File: config.mk
export PLATFORM = ihp-sg13g2
export DESIGN_NAME = vit_punct
export DESIGN_NICKNAME = d
export VERILOG_FILES = /design/src/rtl/vit_punct.sv
export SDC_FILE = /design/constraint.sdc
export NUM_CORES = 1
export LEC_CHECK = 0
export BUFFER_PORTS_ARGS = -buffer_cell sg13g2_buf_2
export CORE_UTILIZATION = 62
export CTS_CLUSTER_SIZE = 7
export DETAILED_ROUTE_END_ITERATION = 16
export PLACE_DENSITY = 0.94
export SLEW_MARGIN = 20
export SYNTH_ARGS = -nofsm -noshare
export SYNTH_HDL_FRONTEND = slang
export SYNTH_SLANG_ARGS = --single-unit
File: constraint.sdc
create_clock -name iclk -period 3.16 [get_ports iclk]
set_input_delay 0.79 -clock iclk [delete_from_list [all_inputs] [get_ports iclk]]
set_output_delay 0.79 -clock iclk [all_outputs]
set_load 0.005 [all_outputs]
File: src/rtl/vit_punct.sv
// rtl/vit_punct.sv - Viterbi encoder puncturer and LSB-first output word packer
module vit_punct #(
    parameter int pCODE_GEN_NUM = 2,
    parameter int pPUNCT_PERIOD = 3,
    parameter logic [pCODE_GEN_NUM*pPUNCT_PERIOD-1:0] pPUNCT_PATTERN = 6'b100111,
    parameter int pOUT_W        = 8,
    parameter int pTAG_W        = 4
) (
    input  logic                     iclk,
    input  logic                     iresetn,
    input  logic                     iclkena,
    input  logic                     isop,
    input  logic                     ival,
    input  logic                     ieop,
    input  logic [pTAG_W-1:0]        itag,
    input  logic [pCODE_GEN_NUM-1:0] idat,
    output logic                     osop,
    output logic                     oval,
    output logic                     oeop,
    output logic [pTAG_W-1:0]        otag,
    output logic [pOUT_W-1:0]        odat
);

    localparam int G  = pCODE_GEN_NUM;
    localparam int W  = pOUT_W;
    localparam int AW = W + G - 1;
    localparam int XW = W + 2 * G;
    localparam int CW = $clog2(W + G + 1);
    localparam int PW = (pPUNCT_PERIOD > 1) ? $clog2(pPUNCT_PERIOD) : 1;

    logic [PW-1:0]     ph, phase, ph_nxt, ph_d;
    logic [CW-1:0]     cnt, base, total, k, cnt_d;
    logic [AW-1:0]     acc, acc_in, acc_d;
    logic [G-1:0]      keep, kept;
    logic [XW-1:0]     wide, rem;
    logic [W-1:0]      tail, emit_w;
    logic [pTAG_W-1:0] tag_q, tail_tag, tag_eff;
    logic              tail_pend, tail_sop, first_word;
    logic              emit, emit_eop, go_tail, sop_eff;

    always_comb begin
        phase   = isop ? '0 : ph;
        base    = isop ? '0 : cnt;
        acc_in  = isop ? '0 : acc;
        sop_eff = isop | first_word;
        tag_eff = isop ? itag : tag_q;
        ph_nxt  = (phase == PW'(pPUNCT_PERIOD - 1)) ? '0 : phase + PW'(1);
        keep    = pPUNCT_PATTERN[int'(phase)*G +: G];

        // Compact the kept generator bits, lowest generator first
        kept = '0;
        k    = '0;
        for (int g = 0; g < G; g++) begin
            if (keep[g]) begin
                kept = kept | (G'(idat[g]) << k);
                k    = k + CW'(1);
            end
        end

        wide  = XW'(acc_in) | (XW'(kept) << base);
        rem   = wide >> W;
        total = base + k;

        emit     = 1'b0;
        emit_eop = 1'b0;
        go_tail  = 1'b0;
        emit_w   = wide[W-1:0];
        acc_d    = acc;
        cnt_d    = cnt;
        ph_d     = ph;
        if (ival) begin
            ph_d = ph_nxt;
            if (ieop) begin
                acc_d = '0;
                cnt_d = '0;
                if (total > CW'(W)) begin
                    emit    = 1'b1;
                    go_tail = 1'b1;
                    ph_d    = '0;
                end else if (total != '0) begin
                    emit     = 1'b1;
                    emit_eop = 1'b1;
                end
            end else if (total >= CW'(W)) begin
                emit  = 1'b1;
                acc_d = AW'(rem);
                cnt_d = total - CW'(W);
            end else begin
                acc_d = AW'(wide);
                cnt_d = total;
            end
        end
    end

    always_ff @(posedge iclk or negedge iresetn) begin
        if (!iresetn) begin
            ph         <= '0;
            cnt        <= '0;
            acc        <= '0;
            tail       <= '0;
            tail_pend  <= 1'b0;
            tail_sop   <= 1'b0;
            tail_tag   <= '0;
            first_word <= 1'b0;
            tag_q      <= '0;
            oval       <= 1'b0;
            osop       <= 1'b0;
            oeop       <= 1'b0;
            otag       <= '0;
            odat       <= '0;
        end else if (iclkena) begin
            oval <= 1'b0;
            osop <= 1'b0;
            oeop <= 1'b0;
            ph   <= ph_d;
            cnt  <= cnt_d;
            acc  <= acc_d;
            if (ival && isop)
                tag_q <= itag;
            if (ival)
                first_word <= sop_eff & ~emit;
            if (tail_pend) begin
                oval <= 1'b1;
                oeop <= 1'b1;
                osop <= tail_sop;
                odat <= tail;
                otag <= tail_tag;
                // A one-word frame ending in the tail cycle is parked for the next cycle
                if (emit) begin
                    tail     <= emit_w;
                    tail_sop <= sop_eff;
                    tail_tag <= tag_eff;
                end else begin
                    tail_pend <= 1'b0;
                end
            end else if (emit) begin
                oval <= 1'b1;
                osop <= sop_eff;
                oeop <= emit_eop;
                odat <= emit_w;
                otag <= tag_eff;
                if (go_tail) begin
                    tail      <= W'(rem);
                    tail_pend <= 1'b1;
                    tail_sop  <= 1'b0;
                    tail_tag  <= tag_eff;
                end
            end else if (ival && isop) begin
                otag <= itag;
            end
        end
    end

endmodule

==> impl_results.md, run 1 <==
- Number of antenna violations at the first check in global routing: 0
- Finished Layout Cells: 327
- Post-CTS Resized: 0
- Deepest clock path buffer count: 2
- Hold Path Class: register to register
- Tap Cells: 0
- Setup crit start kind: input port
- Grt ovf: 0
- Clock skew: 4.185 ps
- Post-Syn Nets: 301
- Fin. Hold Viols: 0
- Yosys top cell area share: 49.60%
- Root Buffer: buf_4
- Mean post-synth cell area: 16.40 µm²
- Top cells by area, synth: dfrbpq_1 50%, o21ai_1 7.8%, mux2_1 6.9%, a221oi_1 3.7%, nand2_1 3.2%
- First-pass GRT wire length: 14080 µm
- Yosys warns: 1
- Reg-to-reg startpoint: cnt[2]$_DFFE_PN0P_
- Worst skew pair latency: 220 ps
- Routed vias: 2213
- Max Transition Viols Final: 0
- Synth Register Bits: 48
- Final period util: 71.79%
- Worst Reg-to-Reg Cells: 5
- RR Endpoint: odat[0]$_DFFE_PN0P_
- Max-Cap Viols: 0
- Rows: 22
- Port bufs: 26
- Hold_sp: otag[1]$_DFFE_PN0P_
- Worst-margin pin slew: 492.0 ps
- CORE AREA: 7225 µm²
- Antenna Cells: 0
- Post-synthesis mux area share: 6.889%
- Simple-gate share of the synthesized area: 20.21%
- Final Setup Violations: 0
- RSZ-0062 raised after global routing: no
- CTS clk-pin slew, worst paths: 40 ps
- Min Hold Slack: 290.4 ps
- Critical path type: input port to register
- Top FF cell, synth: dfrbpq_1
- Number of cells on the worst hold path: 2
- Number of CTS-inserted buffers: 9
- Largest family of logic cells by synthesized area: simple AND/OR/NAND/NOR gates
- DR vias/cell: 6.768
- CP Data Required Time: 3270 ps
- Setup Fix Bufs, Post-CTS: 0
- Tmin final: 2269 ps
- Yosys cell types: 26
- Critical path arrival: 2370 ps
- Leading area contributor after synthesis: dfrbpq_1
- Maximum VDD drop: 4.071 mV
- DIE WIDTH: 122.4 µm
- Cell Area, Synth: 4741 µm²
- Post-CTS Hold Buffers: 0
- Pwr Density: 276.8 nW/µm²
- Nets: 341
- Largest net degree at the start of global routing: 9
- Run status: finished, final reports clean
- CTS HTree Levels: 3
- Die ar.: 14990 µm²
- Critical-path maximum fanout: 8
- Compound-Gate Fraction of Synth Area: 17.75%
- Routed wire length: 8571 µm
- Number of global-route vias before repair: 2265
- Slew HR: 80.38%
- Worst Hold End: otag[1]$_DFFE_PN0P_
- P&R area growth vs syn: 7.501%
- Starting Density: 65.62%
- Detailed Routing Iterations Pass 1: 4
- Setup TNS Final: 0 ps
- Initial DRC count: 166
- Xor and xnor fraction of the mapped netlist area: 0.6123%
- # IOs: 27
- Die height: 122.4 µm
- Routed len/inst: 26.21 µm
- Drt drc: 0
- CTS sink cnt: 48
- Total GRT Usage: 8.082%
- Register area share after synthesis: 49.60%
- Routability cong.: 0.4905
- Worst setup EP type: register
- R2r setup slk: 1250 ps
- Leak: 161.1 nW
- HPWL after detailed placement: 6700 µm
- Overall power: 0.001411 W
- Mapped Cells: 289
- Detail Route Antenna Nets: 0
- CTS tree: built
- Max Clk Rate: 0.4408 GHz
- Pins over their fanout limit: 0
- Cell count after placement: 318
- Layout cell share with drive strength beyond 1: 11.01%
## metal layers
metal	part of all wire, %	GRT usage, %	wire, µm	vias up
Metal5	0	0	0	-
Metal4	5.0	0.4938	430	0
Metal3	43	11.90	3690	91
Metal2	52	21.20	4449	990
Metal1	-	-	-	1132
## worst max-delay path by stage
stage                     endpoint  startpoint  cells past startpoint  slack, ps
4_1_cts        odat[0]$_DFFE_PN0P_        isop                      6        910
3_3_place_gp   tail[7]$_DFFE_PN0P_        isop                      7        800
5_1_grt        odat[0]$_DFFE_PN0P_        isop                      6        700
6_report       odat[0]$_DFFE_PN0P_        isop                      6        890
3_5_place_dp   odat[0]$_DFFE_PN0P_        isop                      6        700
2_1_floorplan  tail[0]$_DFFE_PN0P_        isop                      7       1150
## synth_stat cells (all sizes together) (2+ instances only)
cell type / n
and4: 2
dfrbpq: 48
xnor2: 2
nand3b: 2
nand4: 3
nand3: 8
and2: 9
a22oi: 5
mux2: 18
a21oi: 14
or2: 7
nand2: 21
nor2b: 11
a21o: 9
o21ai: 41
inv: 13
buf: 18
nor2: 19
nand2b: 13
a221oi: 12
nor4: 3
nor3: 9
## cell type report
cell class	count	area, µm²
fillers	332	2128
flip-flops and latches	48	2351
multi-input cells	210	2156
repair buffers	47	388.3
clock buffers	9	130.6
inverters	13	70.76
## layout by cell type (no fill, tap or decap), types with 3 or more instances in the layout
master	Yosys	layout
a22oi_1	5	5
and2_1	9	9
nand4_1	3	3
mux2_1	18	18
nor2b_1	11	11
inv_1	13	13
a221oi_1	12	12
nand3_1	8	8
or2_1	7	7
nand2b_1	13	13
buf_2	0	26
o21ai_1	41	41
nor4_1	3	3
a21o_1	9	9
nor3_1	9	9
nand2_1	21	21
buf_4	0	9
dfrbpq_1	48	48
buf_1	16	21
nor2_1	18	18
a21oi_1	14	14
## power by group
part | switching, W | internal, W
sequential | 0.0000341 | 0.000921
clock | 0.000117 | 0.000105
combinational | 0.000127 | 0.000106
total | 0.000279 | 0.00113
## flip-flops by register name (all words and copies together), names as in the netlist
register and flops:
oval 1, osop 1, otag 4, tail_tag 4
tail_pend 1, cnt 3, oeop 1, tag_q 4
tail_sop 1, acc 9, tail 8, odat 8
ph 2, first_word 1
## critical path, cell delays in order
cell and delay [ps]:
buf_2 90, nand3b_1 180, o21ai_1 310, nand4_1 510, nand2_1 280, mux2_1 220
## kinds of logic after synthesis
kind of cell	after synthesis
mux	18
simple gates	109
buf+inv	31
compound gates	81
flops	48
xor+xnor	2
## metrics by stage
| stage | cell area (µm²) | setup WS [ps] | utilization (%) |
|---|---|---|---|
| 5_1_grt | 5097 | 699.4 | 70.54 |
| 6_report | 5097 | 891.4 | 70.54 |
| 2_1_floorplan | 4741 | 1150 | - |
| 4_1_cts | 5097 | 907.3 | 70.54 |
| 3_3_place_gp | 4966 | 799.3 | 68.73 |
| 3_5_place_dp | 4966 | 696.7 | 68.73 |
Note: power is estimated with default switching activity, not from simulation.
==> inputs of run 2 (changes only) <==
--- a/config.mk
+++ b/config.mk
@@ -5,11 +5,12 @@
 export SDC_FILE = /design/constraint.sdc
 export NUM_CORES = 1
 export LEC_CHECK = 0
+export ABC_AREA = 1
 export BUFFER_PORTS_ARGS = -buffer_cell sg13g2_buf_2
-export CORE_UTILIZATION = 62
+export CORE_UTILIZATION = 58
 export CTS_CLUSTER_SIZE = 7
 export DETAILED_ROUTE_END_ITERATION = 16
-export PLACE_DENSITY = 0.94
+export PLACE_DENSITY = 0.89
 export SLEW_MARGIN = 20
 export SYNTH_ARGS = -nofsm -noshare
 export SYNTH_HDL_FRONTEND = slang
==> constraint.sdc (replaced) <==
create_clock -name iclk -period 2.3 [get_ports iclk]
set_input_delay 0.575 -clock iclk [delete_from_list [all_inputs] [get_ports iclk]]
set_output_delay 0.575 -clock iclk [all_outputs]
set_load 0.005 [all_outputs]
==> run 2 against run 1 <==
Combinational power grew 10%. Utilization fell by 5.1 points. Sequential share of layout area up 0.65 points. Global-route usage decreased by 0.78 points. Critical endpoint is now tail[4]$_DFFE_PN0P_.
==> impl_results.md, run 2 <==
- Fin. Hold Viols: 0 (unchanged)
- Leading area contributor after synthesis: dfrbpq_1
- CTS sink cnt: 48 (unchanged)
- Largest net degree at the start of global routing: 9 (unchanged)
- Total GRT Usage: 7.301% (-0.78 points)
- Final period util: 82.66%
- Routed wire length: 7724 µm (-9.9%)
- Yosys cell types: 24 (-7.7%)
- Setup Fix Bufs, Post-CTS: 0 (unchanged)
- Most common cell in the synthesized netlist: nand2_1
- Layout cell share with drive strength beyond 1: 13.82% (+2.8 points)
- CP Data Required Time: 2400 ps (-870 ps)
- Most frequent cells in the layout: 78 x nand2_1, 48 x dfrbpq_1, 45 x o21ai_1
- Mean post-synth cell area: 14.32 µm² (-13%)
- Setup WS pre-CTS: 201.4 ps (-495.3 ps)
- Compound-Gate Fraction of Synth Area: 15.31% (-2.4 points)
- Yosys warns: 1 (unchanged)
- Worst setup EP type: register
- Largest register FFs: 9 (unchanged)
- Top FF cell, synth: dfrbpq_1
- Detail Route Antenna Nets: 0 (unchanged)
- Maximum VDD drop: 6.305 mV (+55%)
- Root Buffer: buf_4
- CTS clk-pin slew, worst paths: 40 ps (about the same)
- Min Hold Slack: 295.2 ps (+4.782 ps)
- Routed len/inst: 20.93 µm (-20%)
- Hold Path Class: register to register
- Layout fillers: 402 (+21%)
- Xor and xnor fraction of the mapped netlist area: 0% (-0.61 points)
- Nets: 383 (+12%)
- Cell Area, Synth: 4598 µm² (-3.0%)
- RSZ-0062 raised after global routing: no
- Number of CTS-inserted buffers: 9 (unchanged)
- Leading cell type in the layout, fill and taps excluded: nand2_1
- Drt drc: 0 (unchanged)
- Slew HR: 87.52% (+7.1 points)
- Synth Register Bits: 48 (unchanged)
- Die height: 124.0 µm (+1.3%)
- Post-Syn Nets: 333 (+11%)
- Rows: 23 (+4.5%)
- Tap Cells: 0 (unchanged)
- Post-synthesis mux area share: 0.7893% (-6.1 points)
- Top reg by flops: acc
- Max-Cap Viols: 0 (unchanged)
- Die ar.: 15380 µm² (+2.6%)
- Top cells by count, synth: 78 x nand2_1, 48 x dfrbpq_1, 45 x o21ai_1, 35 x inv_1
- Max Transition Viols Final: 0 (unchanged)
- Post-layout util: 65.45% (-5.1 points)
- Worst-margin pin slew: 313.0 ps (-179.0 ps)
- CTS HTree Levels: 3 (unchanged)
- Setup crit start kind: input port
- Setup TNS Final: 0 ps (unchanged)
- Top cells by area, synth: dfrbpq_1 51%, nand2_1 12%, o21ai_1 8.9%, nand3_1 4.3%, inv_1 4.1%
- Critical path type: input port to register
- Tmin final: 1901 ps
- CORE AREA: 7679 µm² (+6.3%)
- Simple-gate share of the synthesized area: 25.53% (+5.3 points)
- P&R area growth vs syn: 9.313%
- Port bufs: 26 (unchanged)
- Routed vias: 2246 (+1.5%)
- # IOs: 27 (unchanged)
- CTS tree: built
- Starting Density: 59.88% (-5.7 points)
- Grt ovf: 0 (unchanged)
- Leak: 188.6 nW (+17%)
- Clock skew: 4.330 ps (+0.1445 ps)
- Pins over their fanout limit: 0 (unchanged)
- Deepest clock path buffer count: 2 (unchanged)
- DR vias/cell: 6.087 (-10%)
- Post-CTS Resized: 0 (unchanged)
- Number of antenna violations at the first check in global routing: 0 (unchanged)
- Critical-path maximum fanout: 8 (unchanged)
- Max Clk Rate: 0.5260 GHz
- First-pass GRT wire length: 12890 µm (-8.4%)
- Largest regs: acc: 9 flops, odat: 8 flops, tail: 8 flops
- Pwr Density: 373.0 nW/µm² (+35%)
- Overall power: 0.001875 W (+33%)
- Detailed Routing Iterations Pass 1: 4 (unchanged)
- Number of global-route vias before repair: 2220 (-2.0%)
- Critical path arrival: 2000 ps (-370 ps)
- Run status: finished, final reports clean
- Yosys top cell area share: 51.15% (+1.5 points)
- Routability cong.: 0.4857 (-0.98%)
- Antenna Cells: 0 (unchanged)
- Final Setup Violations: 0 (unchanged)
- Final WS setup: 398.9 ps (-492.5 ps)
- Largest family of logic cells by synthesized area: simple AND/OR/NAND/NOR gates
- Mapped Cells: 321 (+11%)
- Worst skew pair latency: 230 ps (about the same)
- Register area share after synthesis: 51.15% (+1.5 points)
- Post-CTS Hold Buffers: 0 (unchanged)
- Initial DRC count: 133 (-20%)
- HPWL after detailed placement: 6226 µm (-7.1%)
- DIE WIDTH: 124.0 µm (+1.3%)
run 2: cell count changes after synthesis, moves of 6 or more:
| cell | before | now |
|---|---|---|
| inv_1 | 13 | 35 |
| nand2_2 | 0 | 7 |
| mux2_1 | 18 | 2 |
| buf_1 | 16 | 6 |
| nor3_1 | 9 | 3 |
| nand3_1 | 8 | 22 |
| a21oi_1 | 14 | 21 |
| or2_1 | 7 | 0 |
| nand2_1 | 21 | 78 |
| nor2b_1 | 11 | 1 |
| a221oi_1 | 12 | 0 |
| nand2b_1 | 13 | 2 |
| a21o_1 | 9 | 2 |
run 2: critical path: stages:
cell and delay [ps]:
buf_2 100, buf_1 130, nor3_1 130, nor2_1 80, nor2_2 60, nand2_2 80, nand3_1 70, nor2_1 60
nor2b_2 120, nand2_2 150, inv_2 60, nand2_2 110, buf_1 170, o21ai_1 120
run 2: kinds of logic (layout without fill, tap and decap cells):
family	count (synthesis)	count (layout)
muxes	2	2
and+or+nand+nor	147	147
DFF	48	48
buffers and inverters	49	97
AOI/OAI and AO/OA	75	75
run 2: area by class of cell:
class / instances / area [µm²] / area share [%]
sequential: 48 / 2351 / 46.79
timing repair buffer: 49 / 402.8 / 8.014
multi-input combinational: 224 / 1914 / 38.09
clock buffer: 9 / 130.6 / 2.599
inverter: 39 / 226.8 / 4.513
run 2: stage by stage:
step           std cells  area (µm²)
2_1_floorplan        321        4598
3_3_place_gp         360        4895
3_5_place_dp         360        4895
4_1_cts              369        5026
5_1_grt              369        5026
6_report             369        5026
run 2: power breakdown:
part           switching (W)  internal, W
Clock               0.000166     0.000144
Combinational       0.000149     0.000109
Sequential         0.0000371      0.00127
Total               0.000352      0.00152
run 2: path summary, 6_finish.rpt:
kind,cells after the start,startpoint,end,slack (ps)
max in group asynchronous,3,iresetn,odat[7]$_DFFE_PN0P_,1220
worst min-delay path,2,otag[2]$_DFFE_PN0P_,otag[2]$_DFFE_PN0P_,300
min in group asynchronous,1,iresetn,acc[3]$_DFFE_PN0P_,560
worst min register to register,2,otag[2]$_DFFE_PN0P_,otag[2]$_DFFE_PN0P_,300
worst max register to register,13,ph[1]$_DFFE_PN0P_,otag[0]$_DFFE_PN0P_,630
worst max-delay path,14,isop,tail[4]$_DFFE_PN0P_,400
run 2: routing by layer:
layer | global-route usage (%) | wire (µm) | up-vias
Metal3 | 11.16 | 3394 | 69
Metal4 | 0 | 362 | 0
Metal2 | 19.06 | 3968 | 1000
Metal5 | 0 | 0 | -
Metal1 | - | - | 1177
==> inputs of run 3 (changes only) <==
--- a/config.mk
+++ b/config.mk
@@ -5,12 +5,12 @@
 export SDC_FILE = /design/constraint.sdc
 export NUM_CORES = 1
 export LEC_CHECK = 0
-export ABC_AREA = 1
+export ABC_AREA = 0
 export BUFFER_PORTS_ARGS = -buffer_cell sg13g2_buf_2
-export CORE_UTILIZATION = 58
+export CORE_UTILIZATION = 59
 export CTS_CLUSTER_SIZE = 7
 export DETAILED_ROUTE_END_ITERATION = 16
-export PLACE_DENSITY = 0.89
+export PLACE_DENSITY = 0.9
 export SLEW_MARGIN = 20
 export SYNTH_ARGS = -nofsm -noshare
 export SYNTH_HDL_FRONTEND = slang
==> constraint.sdc (replaced) <==
create_clock -name iclk -period 1.9 [get_ports iclk]
set_input_delay 0.475 -clock iclk [delete_from_list [all_inputs] [get_ports iclk]]
set_output_delay 0.475 -clock iclk [all_outputs]
set_load 0.005 [all_outputs]
==> run 3 against run 2 <==
Via count grew 2.2%. Total power grew 27%. Clock skew up 5.7 ps. Sequential cell count is the same. First-iteration DRC count grew 14%. Sequential share of layout area down 1.2 points.
==> impl_results.md, run 3 (synthesis results as in run 1) <==
- Run status: finished, final reports clean
- Number of antenna violations at the first check in global routing: 0 (unchanged)
- Detailed Routing Iterations Pass 1: 4 (unchanged)
- Post-CTS Resized: 0 (unchanged)
- Sw Ratio: 20.60% (+1.8 points)
- Deepest clock path buffer count: 2 (unchanged)
- RSZ-0062 raised after global routing: no
- Worst skew pair latency: 240 ps (about the same)
- Switching pwr: 0.0004889 W (+39%)
- Max-Cap Viols: 0 (unchanged)
- Pwr Density: 460.2 nW/µm² (+23%)
- R2r setup slk: 330 ps (-300 ps)
- Cell Area, Placed: 5026 µm² (+2.7%)
- Sequential power share: 67.0% (-2.7 points)
- Overall power: 0.002373 W (+27%)
- Pins over their fanout limit: 0 (unchanged)
- Leak: 187.3 nW (-0.67%)
- HPWL after detailed placement: 6879 µm (+10%)
- Largest regs: acc: 9 flops, odat: 8 flops, tail: 8 flops
- Worst setup EP type: register
- Post-route cell area: 5157 µm² (+2.6%)
- Port bufs: 26 (unchanged)
- Largest delay contributor family on the critical path: compound AO/OA/AOI/OAI gates
- Finished Layout Cells: 335 (-9.2%)
- DIE WIDTH: 124.6 µm (+0.49%)
- Routed vias: 2295 (+2.2%)
- Tmin final: 1599 ps
- Internal: 0.001884 W (+24%)
- Largest net degree at the start of global routing: 9 (unchanged)
- Routed len/inst: 27.10 µm (+29%)
- CP most frequent cell: o21ai_1
- Number of global-route vias before repair: 2332 (+5.0%)
- First-pass GRT wire length: 14760 µm (+15%)
- Drt drc: 0 (unchanged)
- Largest register FFs: 9 (unchanged)
- Layout cell share with drive strength beyond 1: 11.04% (-2.8 points)
- DR vias/cell: 6.851 (+13%)
- Detail Route Antenna Nets: 0 (unchanged)
- CP bufs+invs: 1 (-3)
- Starting Density: 61.08% (+1.2 points)
- Setup Fix Bufs, Post-CTS: 0 (unchanged)
- CTS tree: built
- Leading cell type in the layout, fill and taps excluded: dfrbpq_1
- Root Buffer: buf_4
- Tap Cells: 0 (unchanged)
- Routability cong.: 0.5661 (+17%)
- Slew HR: 86.48% (-1.0 points)
- Total GRT Usage: 8.410% (+1.1 points)
- Worst-margin pin slew: 339.0 ps (+26.02 ps)
- Setup TNS Final: 0 ps (unchanged)
- Clock power share: 16.5% (about the same)
- Critical path type: input port to register
- Rows: 23 (unchanged)
- Slowest stage delay, CP: 370 ps (+200 ps)
- Layout fillers: 392 (-2.5%)
- Critical path arrival: 1710 ps (-290 ps)
- Antenna Cells: 0 (unchanged)
- CP Data Required Time: 2010 ps (-390 ps)
- Proportion of power drawn by combinational gates: 16.5% (+2.8 points)
- Most frequent cells in the layout: 48 x dfrbpq_1, 41 x o21ai_1, 28 x buf_1
- CTS clk-pin slew, worst paths: 40 ps (about the same)
- Die ar.: 15540 µm² (+0.98%)
- Critical-path maximum fanout: 8 (unchanged)
- Post-CTS Hold Buffers: 0 (unchanged)
- Setup crit start kind: input port
- CTS HTree Levels: 3 (unchanged)
- Nets: 349 (-8.9%)
- Routed wire length: 9078 µm (+18%)
- CP max stage cell: nand4_1
- CP Cell Sequence: buf_2 > nand3b_1 > o21ai_1 > nand4_1 > a221oi_1 > o21ai_1
- CORE AREA: 7762 µm² (+1.1%)
- Clock skew: 10.07 ps (+5.742 ps)
- Hold Path Class: register to register
- P&R area growth vs syn: 8.764%
- Max Clk Rate: 0.6253 GHz
- Final period util: 84.17%
- Final Setup Violations: 0 (unchanged)
- Fin. Hold Viols: 0 (unchanged)
- Grt ovf: 0 (unchanged)
- Top reg by flops: acc
- Max Transition Viols Final: 0 (unchanged)
- Cell count after placement: 326 (-9.4%)
- Initial DRC count: 151 (+14%)
- # IOs: 27 (unchanged)
- Die height: 124.6 µm (+0.49%)
- CTS sink cnt: 48 (unchanged)
- Number of CTS-inserted buffers: 9 (unchanged)
- Maximum VDD drop: 4.438 mV (-30%)
-- run 3: cell count changes in the layout (fill, tap and decap cells not counted), moves of 7 or more --
| cell | delta |
|---|---|
| nand2b_1 | +11 |
| a221oi_1 | +12 |
| a21o_1 | +7 |
| nand2_2 | -7 |
| mux2_1 | +16 |
| nand2_1 | -57 |
| or2_1 | +7 |
| a21oi_1 | -7 |
| nand3_1 | -14 |
| inv_1 | -22 |
| nor2b_1 | +10 |
-- run 3: layer usage --
layer   vias up  GRT usage (%)  wire, µm
Metal1     1151              -         -
Metal2     1061          22.12      4707
Metal3       83          12.57      3946
Metal4        0         0.2147       424
Metal5        -              0         0
-- run 3: final cells by class --
class	instances	area [µm²]	area share, %
Sequential cell	48	2351	45.60
Multi-Input combinational cell	210	2156	41.80
Timing Repair Buffer	55	448.2	8.691
Clock buffer	9	130.6	2.533
Inverter	13	70.76	1.372
-- run 3: path summary, 6_finish.rpt --
kind | cells past startpoint | end | from
max in group asynchronous | 3 | tail[7]$_DFFE_PN0P_ | iresetn
hold / removal | 2 | acc[2]$_DFFE_PN0P_ | acc[2]$_DFFE_PN0P_
setup reg to reg | 5 | otag[0]$_DFFE_PN0P_ | cnt[2]$_DFFE_PN0P_
hold reg to reg | 2 | acc[2]$_DFFE_PN0P_ | acc[2]$_DFFE_PN0P_
min in group asynchronous | 1 | osop$_DFFE_PN0P_ | iresetn
setup / recovery | 6 | otag[0]$_DFFE_PN0P_ | isop
-- run 3: per-stage QoR --
step | util [%] | setup slack (ps) | hold slack [ps]
3_5_place_dp | 64.75 | 92.77 | 280.4
4_1_cts | 66.43 | 344.9 | 292.6
5_1_grt | 66.43 | 181.7 | 310.4
6_report | 66.43 | 300.8 | 287.8
2_1_floorplan | - | 204.5 | 260.5
3_3_place_gp | 64.75 | 182.5 | 274.7
-- run 3: power groups by stage --
stage          Combinational, W  Clock (W)  Sequential (W)
4_1_cts                0.000388   0.000399         0.00159
6_report               0.000391   0.000391         0.00159
5_1_grt                0.000433   0.000433         0.00160
2_1_floorplan          0.000251          0         0.00158
3_3_place_gp           0.000371          0         0.00160
3_5_place_dp           0.000385          0         0.00161
-- run 3: worst register-to-register path, stage delays in order (launching register included) --
cell and delay [ps]:
dfrbpq_1 290, nand3b_1 150, o21ai_1 290, nand4_1 370, a221oi_1 260, o21ai_1 100
